<file path="src/rtl/exc_pkg.sv">
// Shared definitions for the exception sequencer: cause codes, FSM states,
// default vector-table addresses and the cause priority encoder.
package exc_pkg;

   localparam logic [1:0] CAUSE_NONE  = 2'b00;
   localparam logic [1:0] CAUSE_INVOP = 2'b01;
   localparam logic [1:0] CAUSE_OVF   = 2'b10;
   localparam logic [1:0] CAUSE_DIVZ  = 2'b11;

   localparam logic [31:0] VEC_INVOP_DEF = 32'h0000_00FD;
   localparam logic [31:0] VEC_OVF_DEF   = 32'h0000_00FE;
   localparam logic [31:0] VEC_DIVZ_DEF  = 32'h0000_00FF;

   typedef enum logic [1:0] {
      ST_IDLE = 2'd0,
      ST_SAVE = 2'd1,
      ST_READ = 2'd2,
      ST_DONE = 2'd3
   } exc_state_t;

   // Invalid opcode outranks overflow, which outranks divide-by-zero.
   function automatic logic [1:0] prio_cause(input logic invop, input logic ovf, input logic divz);
      logic [1:0] c;
      if (invop)
         c = CAUSE_INVOP;
      else if (ovf)
         c = CAUSE_OVF;
      else if (divz)
         c = CAUSE_DIVZ;
      else
         c = CAUSE_NONE;
      return c;
   endfunction

endpackage

</file>
<file path="src/rtl/exception_unit.sv">
// Multicycle exception sequencer: saves EPC, fetches the handler byte from the
// vector table and pulses exc_done. Optional feature macro: EXC_PENDING_EN.
import exc_pkg::*;

module exception_unit #(
   parameter int          MEM_LAT   = 2,
   parameter logic [31:0] VEC_INVOP = VEC_INVOP_DEF,
   parameter logic [31:0] VEC_OVF   = VEC_OVF_DEF,
   parameter logic [31:0] VEC_DIVZ  = VEC_DIVZ_DEF
) (
   input  logic        clk,
   input  logic        reset,
   input  logic [31:0] pc_in,
   input  logic        invop,
   input  logic        ovf,
   input  logic        divz,
   input  logic [31:0] mem_data,
   output logic        mem_rd,
   output logic [31:0] mem_addr,
   output logic [31:0] epc_out,
   output logic [31:0] handler_out,
   output logic [1:0]  cause_out,
   output logic        busy,
   output logic        exc_done
);

   localparam logic [2:0] LAT_C = 3'(MEM_LAT);

   exc_state_t  state_r;
   logic [2:0]  cnt_r;
   logic [1:0]  req_cause_s;
   logic [1:0]  next_cause_s;
   logic [31:0] vec_s;
   logic        unused_mem_s;

   assign req_cause_s  = prio_cause(invop, ovf, divz);
   assign unused_mem_s = ^mem_data[31:8];

   // Vector-table address for the cause latched on entry to SAVE.
   always_comb begin
      vec_s = 32'h0000_0000;
      case (cause_out)
         CAUSE_INVOP: vec_s = VEC_INVOP;
         CAUSE_OVF:   vec_s = VEC_OVF;
         CAUSE_DIVZ:  vec_s = VEC_DIVZ;
         default:     vec_s = 32'h0000_0000;
      endcase
   end

`ifdef EXC_PENDING_EN
   logic       pend_valid_r;
   logic [1:0] pend_cause_r;

   // One-deep pending slot: first request seen while busy wins; DONE consumes it.
   always_ff @(posedge clk or posedge reset) begin
      if (reset) begin
         pend_valid_r <= 1'b0;
         pend_cause_r <= CAUSE_NONE;
      end else if (state_r == ST_DONE) begin
         pend_valid_r <= 1'b0;
         pend_cause_r <= CAUSE_NONE;
      end else if ((state_r != ST_IDLE) && (req_cause_s != CAUSE_NONE) && !pend_valid_r) begin
         pend_valid_r <= 1'b1;
         pend_cause_r <= req_cause_s;
      end
   end

   // A request landing in the DONE cycle itself is chained directly as well.
   assign next_cause_s = pend_valid_r ? pend_cause_r : req_cause_s;
`else
   assign next_cause_s = CAUSE_NONE;
`endif

   // Sequencer FSM with all outputs registered.
   always_ff @(posedge clk or posedge reset) begin
      if (reset) begin
         state_r     <= ST_IDLE;
         cnt_r       <= 3'd0;
         mem_rd      <= 1'b0;
         mem_addr    <= 32'h0000_0000;
         epc_out     <= 32'h0000_0000;
         handler_out <= 32'h0000_0000;
         cause_out   <= CAUSE_NONE;
         busy        <= 1'b0;
         exc_done    <= 1'b0;
      end else begin
         case (state_r)
            ST_IDLE: begin
               if (req_cause_s != CAUSE_NONE) begin
                  cause_out <= req_cause_s;
                  busy      <= 1'b1;
                  state_r   <= ST_SAVE;
               end
            end
            ST_SAVE: begin
               epc_out  <= pc_in - 32'd4;
               mem_addr <= vec_s;
               mem_rd   <= 1'b1;
               cnt_r    <= 3'd0;
               state_r  <= ST_READ;
            end
            ST_READ: begin
               // Data is valid MEM_LAT cycles after mem_rd rose; capture then.
               if (cnt_r == LAT_C) begin
                  handler_out <= {24'h00_0000, mem_data[7:0]};
                  mem_rd      <= 1'b0;
                  exc_done    <= 1'b1;
                  state_r     <= ST_DONE;
               end else begin
                  cnt_r <= cnt_r + 3'd1;
               end
            end
            ST_DONE: begin
               exc_done <= 1'b0;
               if (next_cause_s != CAUSE_NONE) begin
                  cause_out <= next_cause_s;
                  state_r   <= ST_SAVE;
               end else begin
                  busy    <= 1'b0;
                  state_r <= ST_IDLE;
               end
            end
            default: begin
               state_r <= ST_IDLE;
               busy    <= 1'b0;
               mem_rd  <= 1'b0;
            end
         endcase
      end
   end

endmodule

</file>
<file path="config.mk">
export PLATFORM = ihp-sg13g2
export DESIGN_NAME = exception_unit
export DESIGN_NICKNAME = d
export VERILOG_FILES = /design/src/rtl/exc_pkg.sv /design/src/rtl/exception_unit.sv
export SDC_FILE = /design/constraint.sdc
export NUM_CORES = 1
export LEC_CHECK = 0
export BUFFER_PORTS_ARGS = -buffer_cell sg13g2_buf_2
export CORE_AREA = 18 18 125 128
export DETAILED_ROUTE_END_ITERATION = 16
export DIE_AREA = 0 0 143 146
export GPL_TIMING_DRIVEN = 0
export PLACE_DENSITY = 0.81
export SLEW_MARGIN = 0
export SYNTH_ARGS = -nofsm -noshare
export SYNTH_HDL_FRONTEND = slang
export SYNTH_SLANG_ARGS = --single-unit
</file>
<file path="constraint.sdc">
create_clock -name clk -period 2 [get_ports clk]
set_clock_uncertainty 0.05 [all_clocks]
set_input_delay 0.6 -clock clk [delete_from_list [all_inputs] [get_ports clk]]
set_output_delay 0.6 -clock clk [all_outputs]
set_load 0.01 [all_outputs]
</file>
<file path="ihp-sg13g2_excerpts/config.mk">
# Excerpt of ihp-sg13g2/config.mk
# The design's config.mk overrides what is set with ?=.
export DONT_USE_CELLS += \
sg13g2_lgcp_1 \
sg13g2_sighold \
sg13g2_slgcp_1 \
sg13g2_dfrbp_2
export MIN_ROUTING_LAYER    ?= Metal2
export MAX_ROUTING_LAYER    ?= Metal5
</file>
<file path="ihp-sg13g2_excerpts/tech.lef">
# Excerpt of ihp-sg13g2/lef/sg13g2_tech.lef
LAYER Metal2
  TYPE ROUTING ;
  DIRECTION VERTICAL ;
  PITCH 0.48 ;
  WIDTH 0.20 ;
END Metal2
LAYER Metal3
  TYPE ROUTING ;
  DIRECTION HORIZONTAL ;
  PITCH 0.42 ;
  WIDTH 0.20 ;
END Metal3
LAYER Metal4
  TYPE ROUTING ;
  DIRECTION VERTICAL ;
  PITCH 0.48 ;
  WIDTH 0.20 ;
END Metal4
LAYER Metal5
  TYPE ROUTING ;
  DIRECTION HORIZONTAL ;
  PITCH 0.42 ;
  WIDTH 0.20 ;
END Metal5
# Excerpt of ihp-sg13g2/lef/sg13g2_stdcell.lef
SITE CoreSite
  CLASS CORE ;
  SIZE 0.48 BY 3.78 ;
END CoreSite
</file>
<file path="ihp-sg13g2_excerpts/setRC.tcl">
# Excerpt of ihp-sg13g2/setRC.tcl
# kohm/um and pF/um, for estimates until the routed wires are extracted.
set_layer_rc -layer Metal2 -resistance 2.53519E-03 -capacitance 1.69121E-04
set_layer_rc -layer Metal3 -resistance 1.54329E-03 -capacitance 1.82832E-04
set_layer_rc -layer Metal4 -resistance 6.31424E-04 -capacitance 1.66454E-04
set_layer_rc -layer Metal5 -resistance 6.84051E-04 -capacitance 8.57431E-05
set_wire_rc -signal -resistance 2.07259E-03 -capacitance 1.73072E-04
set_wire_rc -clock -resistance 2.48603E-03 -capacitance 1.44812E-04
</file>
<file path="ihp-sg13g2_excerpts/cells.lib">
/* Excerpt of the cell library that the flow read, with its values unchanged. It holds, for a
   selection of cell families, the type with the most instances after synthesis. It also covers part
   of the worst setup path after synthesis. Some of that path's arcs have their delay table, with
   only the index points near the path's slews and loads. Further tables are examples, with their
   first few index points only. Everything else is left out. */
/* ihp-sg13g2/lib/sg13g2_stdcell_typ_1p20V_25C.lib */
library (sg13g2_stdcell_typ_1p20V_25C) {
  delay_model : table_lookup;
  capacitive_load_unit (1,pf);
  leakage_power_unit : "1pW";
  time_unit : "1ns";
  voltage_unit : "1V";
  input_threshold_pct_fall : 50;
  input_threshold_pct_rise : 50;
  nom_temperature : 25;
  nom_voltage : 1.2;
  output_threshold_pct_fall : 50;
  output_threshold_pct_rise : 50;
  slew_lower_threshold_pct_fall : 20;
  slew_lower_threshold_pct_rise : 20;
  slew_upper_threshold_pct_fall : 80;
  slew_upper_threshold_pct_rise : 80;
  operating_conditions (sg13g2_stdcell_typ_1p20V_25C) {
    process : 1;
    temperature : 25;
    voltage : 1.2;
  }
  lu_table_template (TIMING_DELAY_7x7ds1) {
    variable_1 : input_net_transition;
    variable_2 : total_output_net_capacitance;
  }
  power_lut_template (passive_POWER_7x1ds1) {
    variable_1 : input_transition_time;
  }
  cell (sg13g2_buf_1) {
    area : 7.2576;
    cell_leakage_power : 110.317;
    pin (X) {
      direction : "output";
      function : "A";
    }
    pin (A) {
      direction : "input";
      capacitance : 0.00226339;
      rise_capacitance : 0.00229273;
      fall_capacitance : 0.00223405;
    }
  }
  cell (sg13g2_buf_4) {
    area : 14.5152;
    pin (X) {
      direction : "output";
      function : "A";
      timing () {
        related_pin : "A";
        timing_sense : positive_unate;
        timing_type : combinational;
        cell_fall (TIMING_DELAY_7x7ds1) {
          index_1 ("0.0186, 0.0966");
          index_2 ("0.001, 0.0936");
          values ( \
            "0.0624446, 0.126646", \
            "0.0998451, 0.165055" \
          );
        }
      }
    }
    pin (A) {
      direction : "input";
      capacitance : 0.00370215;
      rise_capacitance : 0.0038592;
      fall_capacitance : 0.00354511;
    }
  }
  cell (sg13g2_dfrbpq_1) {
    area : 48.9888;
    cell_leakage_power : 510.516;
    pin (Q) {
      direction : "output";
      function : "IQ";
    }
    pin (CLK) {
      direction : "input";
      capacitance : 0.00276968;
      rise_capacitance : 0.00296935;
      fall_capacitance : 0.00253673;
      internal_power () {
        rise_power (passive_POWER_7x1ds1) {
          index_1 ("0.0186, 0.0966, 0.174");
          values ( \
            "0.0110468, 0.0106605, 0.0106869" \
          );
        }
      }
    }
    pin (D) {
      direction : "input";
      capacitance : 0.00141962;
      rise_capacitance : 0.00140953;
      fall_capacitance : 0.00142972;
    }
    pin (RESET_B) {
      direction : "input";
      capacitance : 0.00508666;
      rise_capacitance : 0.00509659;
      fall_capacitance : 0.00507838;
    }
    ff (IQ,IQN) {
      clear : "RESET_B'";
      clocked_on : "CLK";
      next_state : "D";
    }
  }
  cell (sg13g2_nand2_1) {
    area : 7.2576;
    cell_leakage_power : 81.2456;
    pin (Y) {
      direction : "output";
      function : "!(A*B)";
    }
    pin (A) {
      direction : "input";
      capacitance : 0.00288593;
      rise_capacitance : 0.00292764;
      fall_capacitance : 0.00284422;
    }
    pin (B) {
      direction : "input";
      capacitance : 0.00297812;
      rise_capacitance : 0.00309603;
      fall_capacitance : 0.0028602;
    }
  }
  cell (sg13g2_nand3_1) {
    area : 9.072;
    pin (Y) {
      direction : "output";
      function : "!(A*B*C)";
      timing () {
        related_pin : "B";
        timing_sense : negative_unate;
        timing_type : combinational;
        cell_rise (TIMING_DELAY_7x7ds1) {
          index_1 ("0.0186, 0.0966, 0.174");
          index_2 ("0.001, 0.0234");
          values ( \
            "0.0295372, 0.0930953", \
            "0.057047, 0.136423", \
            "0.0721303, 0.171405" \
          );
        }
      }
    }
    pin (A) {
      direction : "input";
      capacitance : 0.00287977;
      rise_capacitance : 0.00291574;
      fall_capacitance : 0.0028438;
    }
    pin (B) {
      direction : "input";
      capacitance : 0.00300949;
      rise_capacitance : 0.00311491;
      fall_capacitance : 0.00290407;
    }
    pin (C) {
      direction : "input";
      capacitance : 0.00297917;
      rise_capacitance : 0.00310025;
      fall_capacitance : 0.00285809;
    }
  }
  cell (sg13g2_nand3b_1) {
    area : 12.7008;
    pin (Y) {
      direction : "output";
      function : "!(!A_N*B*C)";
      timing () {
        related_pin : "B";
        timing_sense : negative_unate;
        timing_type : combinational;
        cell_fall (TIMING_DELAY_7x7ds1) {
          index_1 ("0.174, 0.3294, 0.6408");
          index_2 ("0.001, 0.0234");
          values ( \
            "0.0980159, 0.25704", \
            "0.121287, 0.31072", \
            "0.153734, 0.397579" \
          );
        }
      }
    }
    pin (A_N) {
      direction : "input";
      capacitance : 0.00222256;
      rise_capacitance : 0.00225252;
      fall_capacitance : 0.00219259;
    }
    pin (B) {
      direction : "input";
      capacitance : 0.00297309;
      rise_capacitance : 0.00307879;
      fall_capacitance : 0.00286738;
    }
    pin (C) {
      direction : "input";
      capacitance : 0.00298984;
      rise_capacitance : 0.00311115;
      fall_capacitance : 0.00286853;
    }
  }
  cell (sg13g2_nor4_2) {
    area : 21.7728;
    pin (Y) {
      direction : "output";
      function : "!(A+B+C+D)";
      timing () {
        related_pin : "A";
        timing_sense : negative_unate;
        timing_type : combinational;
        cell_rise (TIMING_DELAY_7x7ds1) {
          index_1 ("0.0186, 0.0966");
          index_2 ("0.001, 0.0468, 0.078");
          values ( \
            "0.111204, 0.386114, 0.570494", \
            "0.13666, 0.41212, 0.597162" \
          );
        }
      }
    }
    pin (A) {
      direction : "input";
      capacitance : 0.00575888;
      rise_capacitance : 0.00569235;
      fall_capacitance : 0.0058254;
    }
    pin (B) {
      direction : "input";
      capacitance : 0.00571716;
      rise_capacitance : 0.00569981;
      fall_capacitance : 0.0057345;
    }
    pin (C) {
      direction : "input";
      capacitance : 0.00567206;
      rise_capacitance : 0.00570015;
      fall_capacitance : 0.00564397;
    }
    pin (D) {
      direction : "input";
      capacitance : 0.00553397;
      rise_capacitance : 0.00571868;
      fall_capacitance : 0.00534926;
    }
  }
  cell (sg13g2_o21ai_1) {
    area : 9.072;
    cell_leakage_power : 126.64;
    pin (Y) {
      direction : "output";
      function : "!((A1+A2)*B1)";
    }
    pin (A1) {
      direction : "input";
      capacitance : 0.00337155;
      rise_capacitance : 0.00346418;
      fall_capacitance : 0.00327892;
    }
    pin (A2) {
      direction : "input";
      capacitance : 0.0033406;
      rise_capacitance : 0.00352754;
      fall_capacitance : 0.00315366;
    }
    pin (B1) {
      direction : "input";
      capacitance : 0.00320963;
      rise_capacitance : 0.00329962;
      fall_capacitance : 0.00311964;
    }
  }
  cell (sg13g2_or4_1) {
    area : 14.5152;
    pin (X) {
      direction : "output";
      function : "(A+B+C+D)";
      timing () {
        related_pin : "B";
        timing_sense : positive_unate;
        timing_type : combinational;
        cell_fall (TIMING_DELAY_7x7ds1) {
          index_1 ("0.0186, 0.0966");
          index_2 ("0.001, 0.0234, 0.039");
          values ( \
            "0.181325, 0.268258, 0.309495", \
            "0.207851, 0.294941, 0.336359" \
          );
        }
      }
      timing () {
        related_pin : "D";
        timing_sense : positive_unate;
        timing_type : combinational;
        cell_fall (TIMING_DELAY_7x7ds1) {
          index_1 ("0.0186, 0.0966");
          index_2 ("0.001, 0.0234");
          values ( \
            "0.140717, 0.227439", \
            "0.166576, 0.253652" \
          );
        }
      }
    }
    pin (A) {
      direction : "input";
      capacitance : 0.00258785;
      rise_capacitance : 0.00260102;
      fall_capacitance : 0.00257468;
    }
    pin (B) {
      direction : "input";
      capacitance : 0.00249715;
      rise_capacitance : 0.00253225;
      fall_capacitance : 0.00246206;
    }
    pin (C) {
      direction : "input";
      capacitance : 0.00246439;
      rise_capacitance : 0.00251537;
      fall_capacitance : 0.00241342;
    }
    pin (D) {
      direction : "input";
      capacitance : 0.00238229;
      rise_capacitance : 0.00248657;
      fall_capacitance : 0.00227801;
    }
  }
}
</file>
; The excerpt's cells in the synthesized netlist
[synth_cell_usage]
columns = cell_type, count, area_um2
row1 = buf_1, 68, 493.5
row2 = dfrbpq_1, 53, 2596.4
row3 = o21ai_1, 37, 335.7
row4 = nand2_1, 35, 254.0
row5 = nand3_1, 9, 81.6
row6 = nand3b_1, 6, 76.2
row7 = or4_1, 5, 72.6
row8 = buf_4, 3, 43.5
row9 = nor4_2, 2, 43.5
row10 = other types (20), 114, 1242.7
row11 = all cells, 332, 5239.8

; Slew, load and delay along the worst setup path after synthesis
; No wires, ideal clock.
[synth_path_start]
path_kind = input-to-reg
input_arrival_ns = 0.6000
[synth_path_arcs]
columns = cell_type, pins, edges, input_transition_ns, fanout, output_load_pF, cell_delay_ns
row1 = nor4_2, A to Y, fall to rise, 0.0000, 5, 0.0163, 0.1972
row2 = nand3b_1, B to Y, rise to fall, 0.1959, 1, 0.0036, 0.1198
row3 = buf_4, A to X, fall to fall, 0.0775, 6, 0.0231, 0.1062
row4 = or4_1, B to X, fall to fall, 0.0342, 1, 0.0036, 0.1965
row5 = buf_4, A to X, fall to fall, 0.0466, 7, 0.0208, 0.0896
row6 = or4_1, D to X, fall to fall, 0.0316, 1, 0.0029, 0.1524
row7 = nand3_1, B to Y, fall to rise, 0.0419, 1, 0.0014, 0.0390
[synth_path_end]
t_arrival_ns = 1.5007
t_required_ns = 1.8310
setup_slack_ns = 0.3302

==> results.md <==
- Yosys top cell area share: 49.6%
- Sw Pwr: 1140 uW
- RSZ-0062 raised after global routing: no
- Total GRT Usage: 8.31%
- Total clock sinks: 53
- P_leak: 0.315 uW
- Crit-path max FO: 8
- Post_cts resized: 0
- Maxcap violations: 0
- CTS Buffer Depth: 2
- HPWL after DPL: 10700 um
- Final Hold Viols: 0
- Comb pwr share: 33.4%
- Startpoint Class: input port
- Hold_buf cts: 0
- First-pass detailed-route iteration total: 4
- Int Power: 2940 uW
- CP arrival: 1.88 ns
- Crit end category: flop
- Rel. slew slack: 85.6%
- Grt total ovfl: 0
- Seq cells post-synth: 53
- Std cell rows: 28
- Num tapcells: 0
- CTS clk-pin slew, worst paths: 0.05 ns
- CTS root buf: buf_4
- Largest net degree at the start of global routing: 9
- # fillers: 625
- Die area: 0.0209 sq mm
- Max IR drop VDD: 0.00556 V
- Die height: 146 um
- Vias in the first global route: 2809
- Setup ws final: 0.182 ns
- Max-fanout violation count: 0
- I/O pin total: 170
- H-tree level count: 3
- Final setup fails: 0
- Top post-synthesis cells by area: dfrbpq_1, buf_1, o21ai_1, nand2_1, xnor2_1
- Synth unique cells: 29
- Pwr per Cell Area: 602 mW/mm^2
- Sequential share of the synthesized area: 49.6%
- CP Cell Sequence: buf_2 > nor4_2 > nand3b_1 > buf_4 > buf_4 > buf_1 > nor3_1 > xnor2_1 > o21ai_1
- Maximum clock frequency: 550 MHz
- Class of the worst hold path: reg2reg
- Diodes inserted: 0
- Synth warnings: 1
- WP data required: 2.06 ns
- Post-CTS setup buffer count: 0
- Crit path kind: in2reg
- Final #Nets: 579
- P&R area growth vs syn: 29.3%
- Slew @ Worst Pin: 0.362 ns
- Mean area per synthesized cell: 15.8 sq um
- Worst skew pair latency: 0.23 ns
- Final worst path period need: 1.82 ns
- Crit-path most repeated cell: buf_4
- Share of layout cells above drive strength 1: 21.7%
- Core box area: 0.0113 sq mm
- Antenna Nets Post-Route: 0
- Initial antenna violation count: 0
- Dpl ws: -0.0503 ns
- DRC: 0
- Area leader, netlist: dfrbpq_1
- First-pass GRT wire length: 19100 um
- Status: finished clean
- Vias: 2667
- Port Buf Inserts: 96
- Worst path slowest cell: nor4_2
- Starting Density: 46.5%
- Die Wd: 143 um
- Sequential Power Share: 56.8%
- Sw frac: 27.9%
- Synthesized area: 0.00524 sq mm
- Final design utilization: 60.1%
- CTS buffer count: 9
- Pins Over Slew Limit: 0
- WL final: 12700 um
- Clock power share: 9.8%
- Period utilisation layout: 90.9%
- Vias/cell: 5.22
- Cell count after synthesis: 332
- Max incr delay on CP: 0.26 ns
- TritonCTS clock tree: done
- Storage element area: 0.00260 sq mm
- Wire per inst: 24.9 um
- Final Wtd Congestion: 0.564
- Initial DRC count: 137
- Multi-input logic area: 0.00206 sq mm
[cell usage in the layout, fill, tap and decap left out, types with 3 or more instances in the layout]
cell type | Yosys | routed
a21o_1 | 5 | 5
a21oi_1 | 6 | 6
a22oi_1 | 5 | 5
and2_1 | 4 | 4
buf_1 | 68 | 92
buf_2 | 0 | 96
buf_4 | 3 | 12
dfrbpq_1 | 53 | 53
inv_1 | 8 | 11
mux2_1 | 11 | 11
nand2_1 | 35 | 35
nand2b_1 | 3 | 3
nand3_1 | 9 | 9
nand3b_1 | 6 | 6
nor2_1 | 19 | 19
nor2b_1 | 5 | 5
nor3_1 | 12 | 12
nor4_1 | 4 | 4
o21ai_1 | 37 | 37
or2_1 | 3 | 3
or4_1 | 5 | 5
tielo | 1 | 48
xnor2_1 | 14 | 14
xor2_1 | 5 | 5
[final timing paths]
check                      cells past startpoint  slack, ns             end        from
min                                            2       0.24      epc_out[5]  epc_out[5]
min in group asynchronous                      4       0.83  handler_out[7]       reset
max                                            9       0.18     epc_out[20]    pc_in[2]
max in group asynchronous                      5       0.74     epc_out[18]       reset
max reg2reg                                    8       0.40     epc_out[14]  state_r[1]
min reg2reg                                    2       0.24      epc_out[5]  epc_out[5]
[worst max-delay path: cells and delay by family]
kind                   cells  cell delay, ns
AND/OR/NAND/NOR            3            0.63
buffers and inverters      4            0.45
XOR/XNOR                   1            0.14
AO/OA/AOI/OAI              1            0.07
[flip-flops by register name, indices dropped and copies added, names as in the netlist]
| signal | flops |
|---|---|
| exc_done | 1 |
| mem_rd | 1 |
| cnt_r | 3 |
| epc_out | 32 |
| handler_out | 8 |
| state_r | 2 |
| mem_addr | 3 |
| cause_out | 2 |
| busy | 1 |
[metrics by stage]
step | cell area [sq um] | std cells | hold slack, ns | total power, uW | TNS, ns
after floorplan | 5580 | 379 | 0.237 | 3020 | 0
after global placement | 6450 | 475 | 0.220 | 3600 | -10.61
after detailed placement | 6630 | 499 | 0.225 | 3710 | -0.0724
after CTS | 6770 | 511 | 0.238 | 4110 | 0
after global routing | 6770 | 511 | 0.254 | 4320 | 0
final | 6770 | 511 | 0.235 | 4080 | 0
[final cells by class]
type	count	area share, %
tie cells	48	5.14
multi-input cells	199	30.4
inverters	8	0.643
plain buffers	71	7.93
repair buffers	120	15.4
clock buffers	9	1.93
clock inverters	3	0.241
flip-flops and latches	53	38.3
[logic make-up (layout without fill, tap and decap cells)]
kind of cell | after synthesis | in the layout | synth area share [%]
and+or+nand+nor | 114 | 114 | 19.9
buffers and inverters | 79 | 211 | 11.1
AOI/OAI and AO/OA | 55 | 55 | 10.2
DFF | 53 | 53 | 49.6
xor gates and xnor gates | 19 | 19 | 5.26
muxes | 11 | 11 | 3.81
other | 1 | 48 | 0.139
[Yosys cell counts, drive strengths merged]
cell / count
a21o: 5
a21oi: 6
a221oi: 2
a22oi: 5
and2: 4
and3: 2
buf: 71
dfrbpq: 53
inv: 8
mux2: 11
nand2: 35
nand2b: 3
nand3: 9
nand3b: 6
nand4: 2
nor2: 19
nor2b: 5
nor3: 13
nor4: 6
o21ai: 37
or2: 3
or3: 2
or4: 5
tielo: 1
xnor2: 14
xor2: 5
[metal layers]
metal / track usage (%) / vias to the layer above / routed length, um
Metal4: 0.0650 / 2 / 241
Metal1: - / 1421 / -
Metal2: 21.0 / 1184 / 6790
Metal5: 0 / - / 1
Metal3: 12.9 / 60 / 5710
[power by group through the flow]
stage / Sequential [uW] / Clock, uW / Combinational [uW]
6_report: 2320 / 401 / 1360
5_1_grt: 2360 / 448 / 1510
4_1_cts: 2320 / 405 / 1380
3_5_place_dp: 2340 / 0 / 1370
3_3_place_gp: 2310 / 0 / 1290
2_1_floorplan: 2390 / 0 / 627
Note: power is estimated with default switching activity, not from simulation.
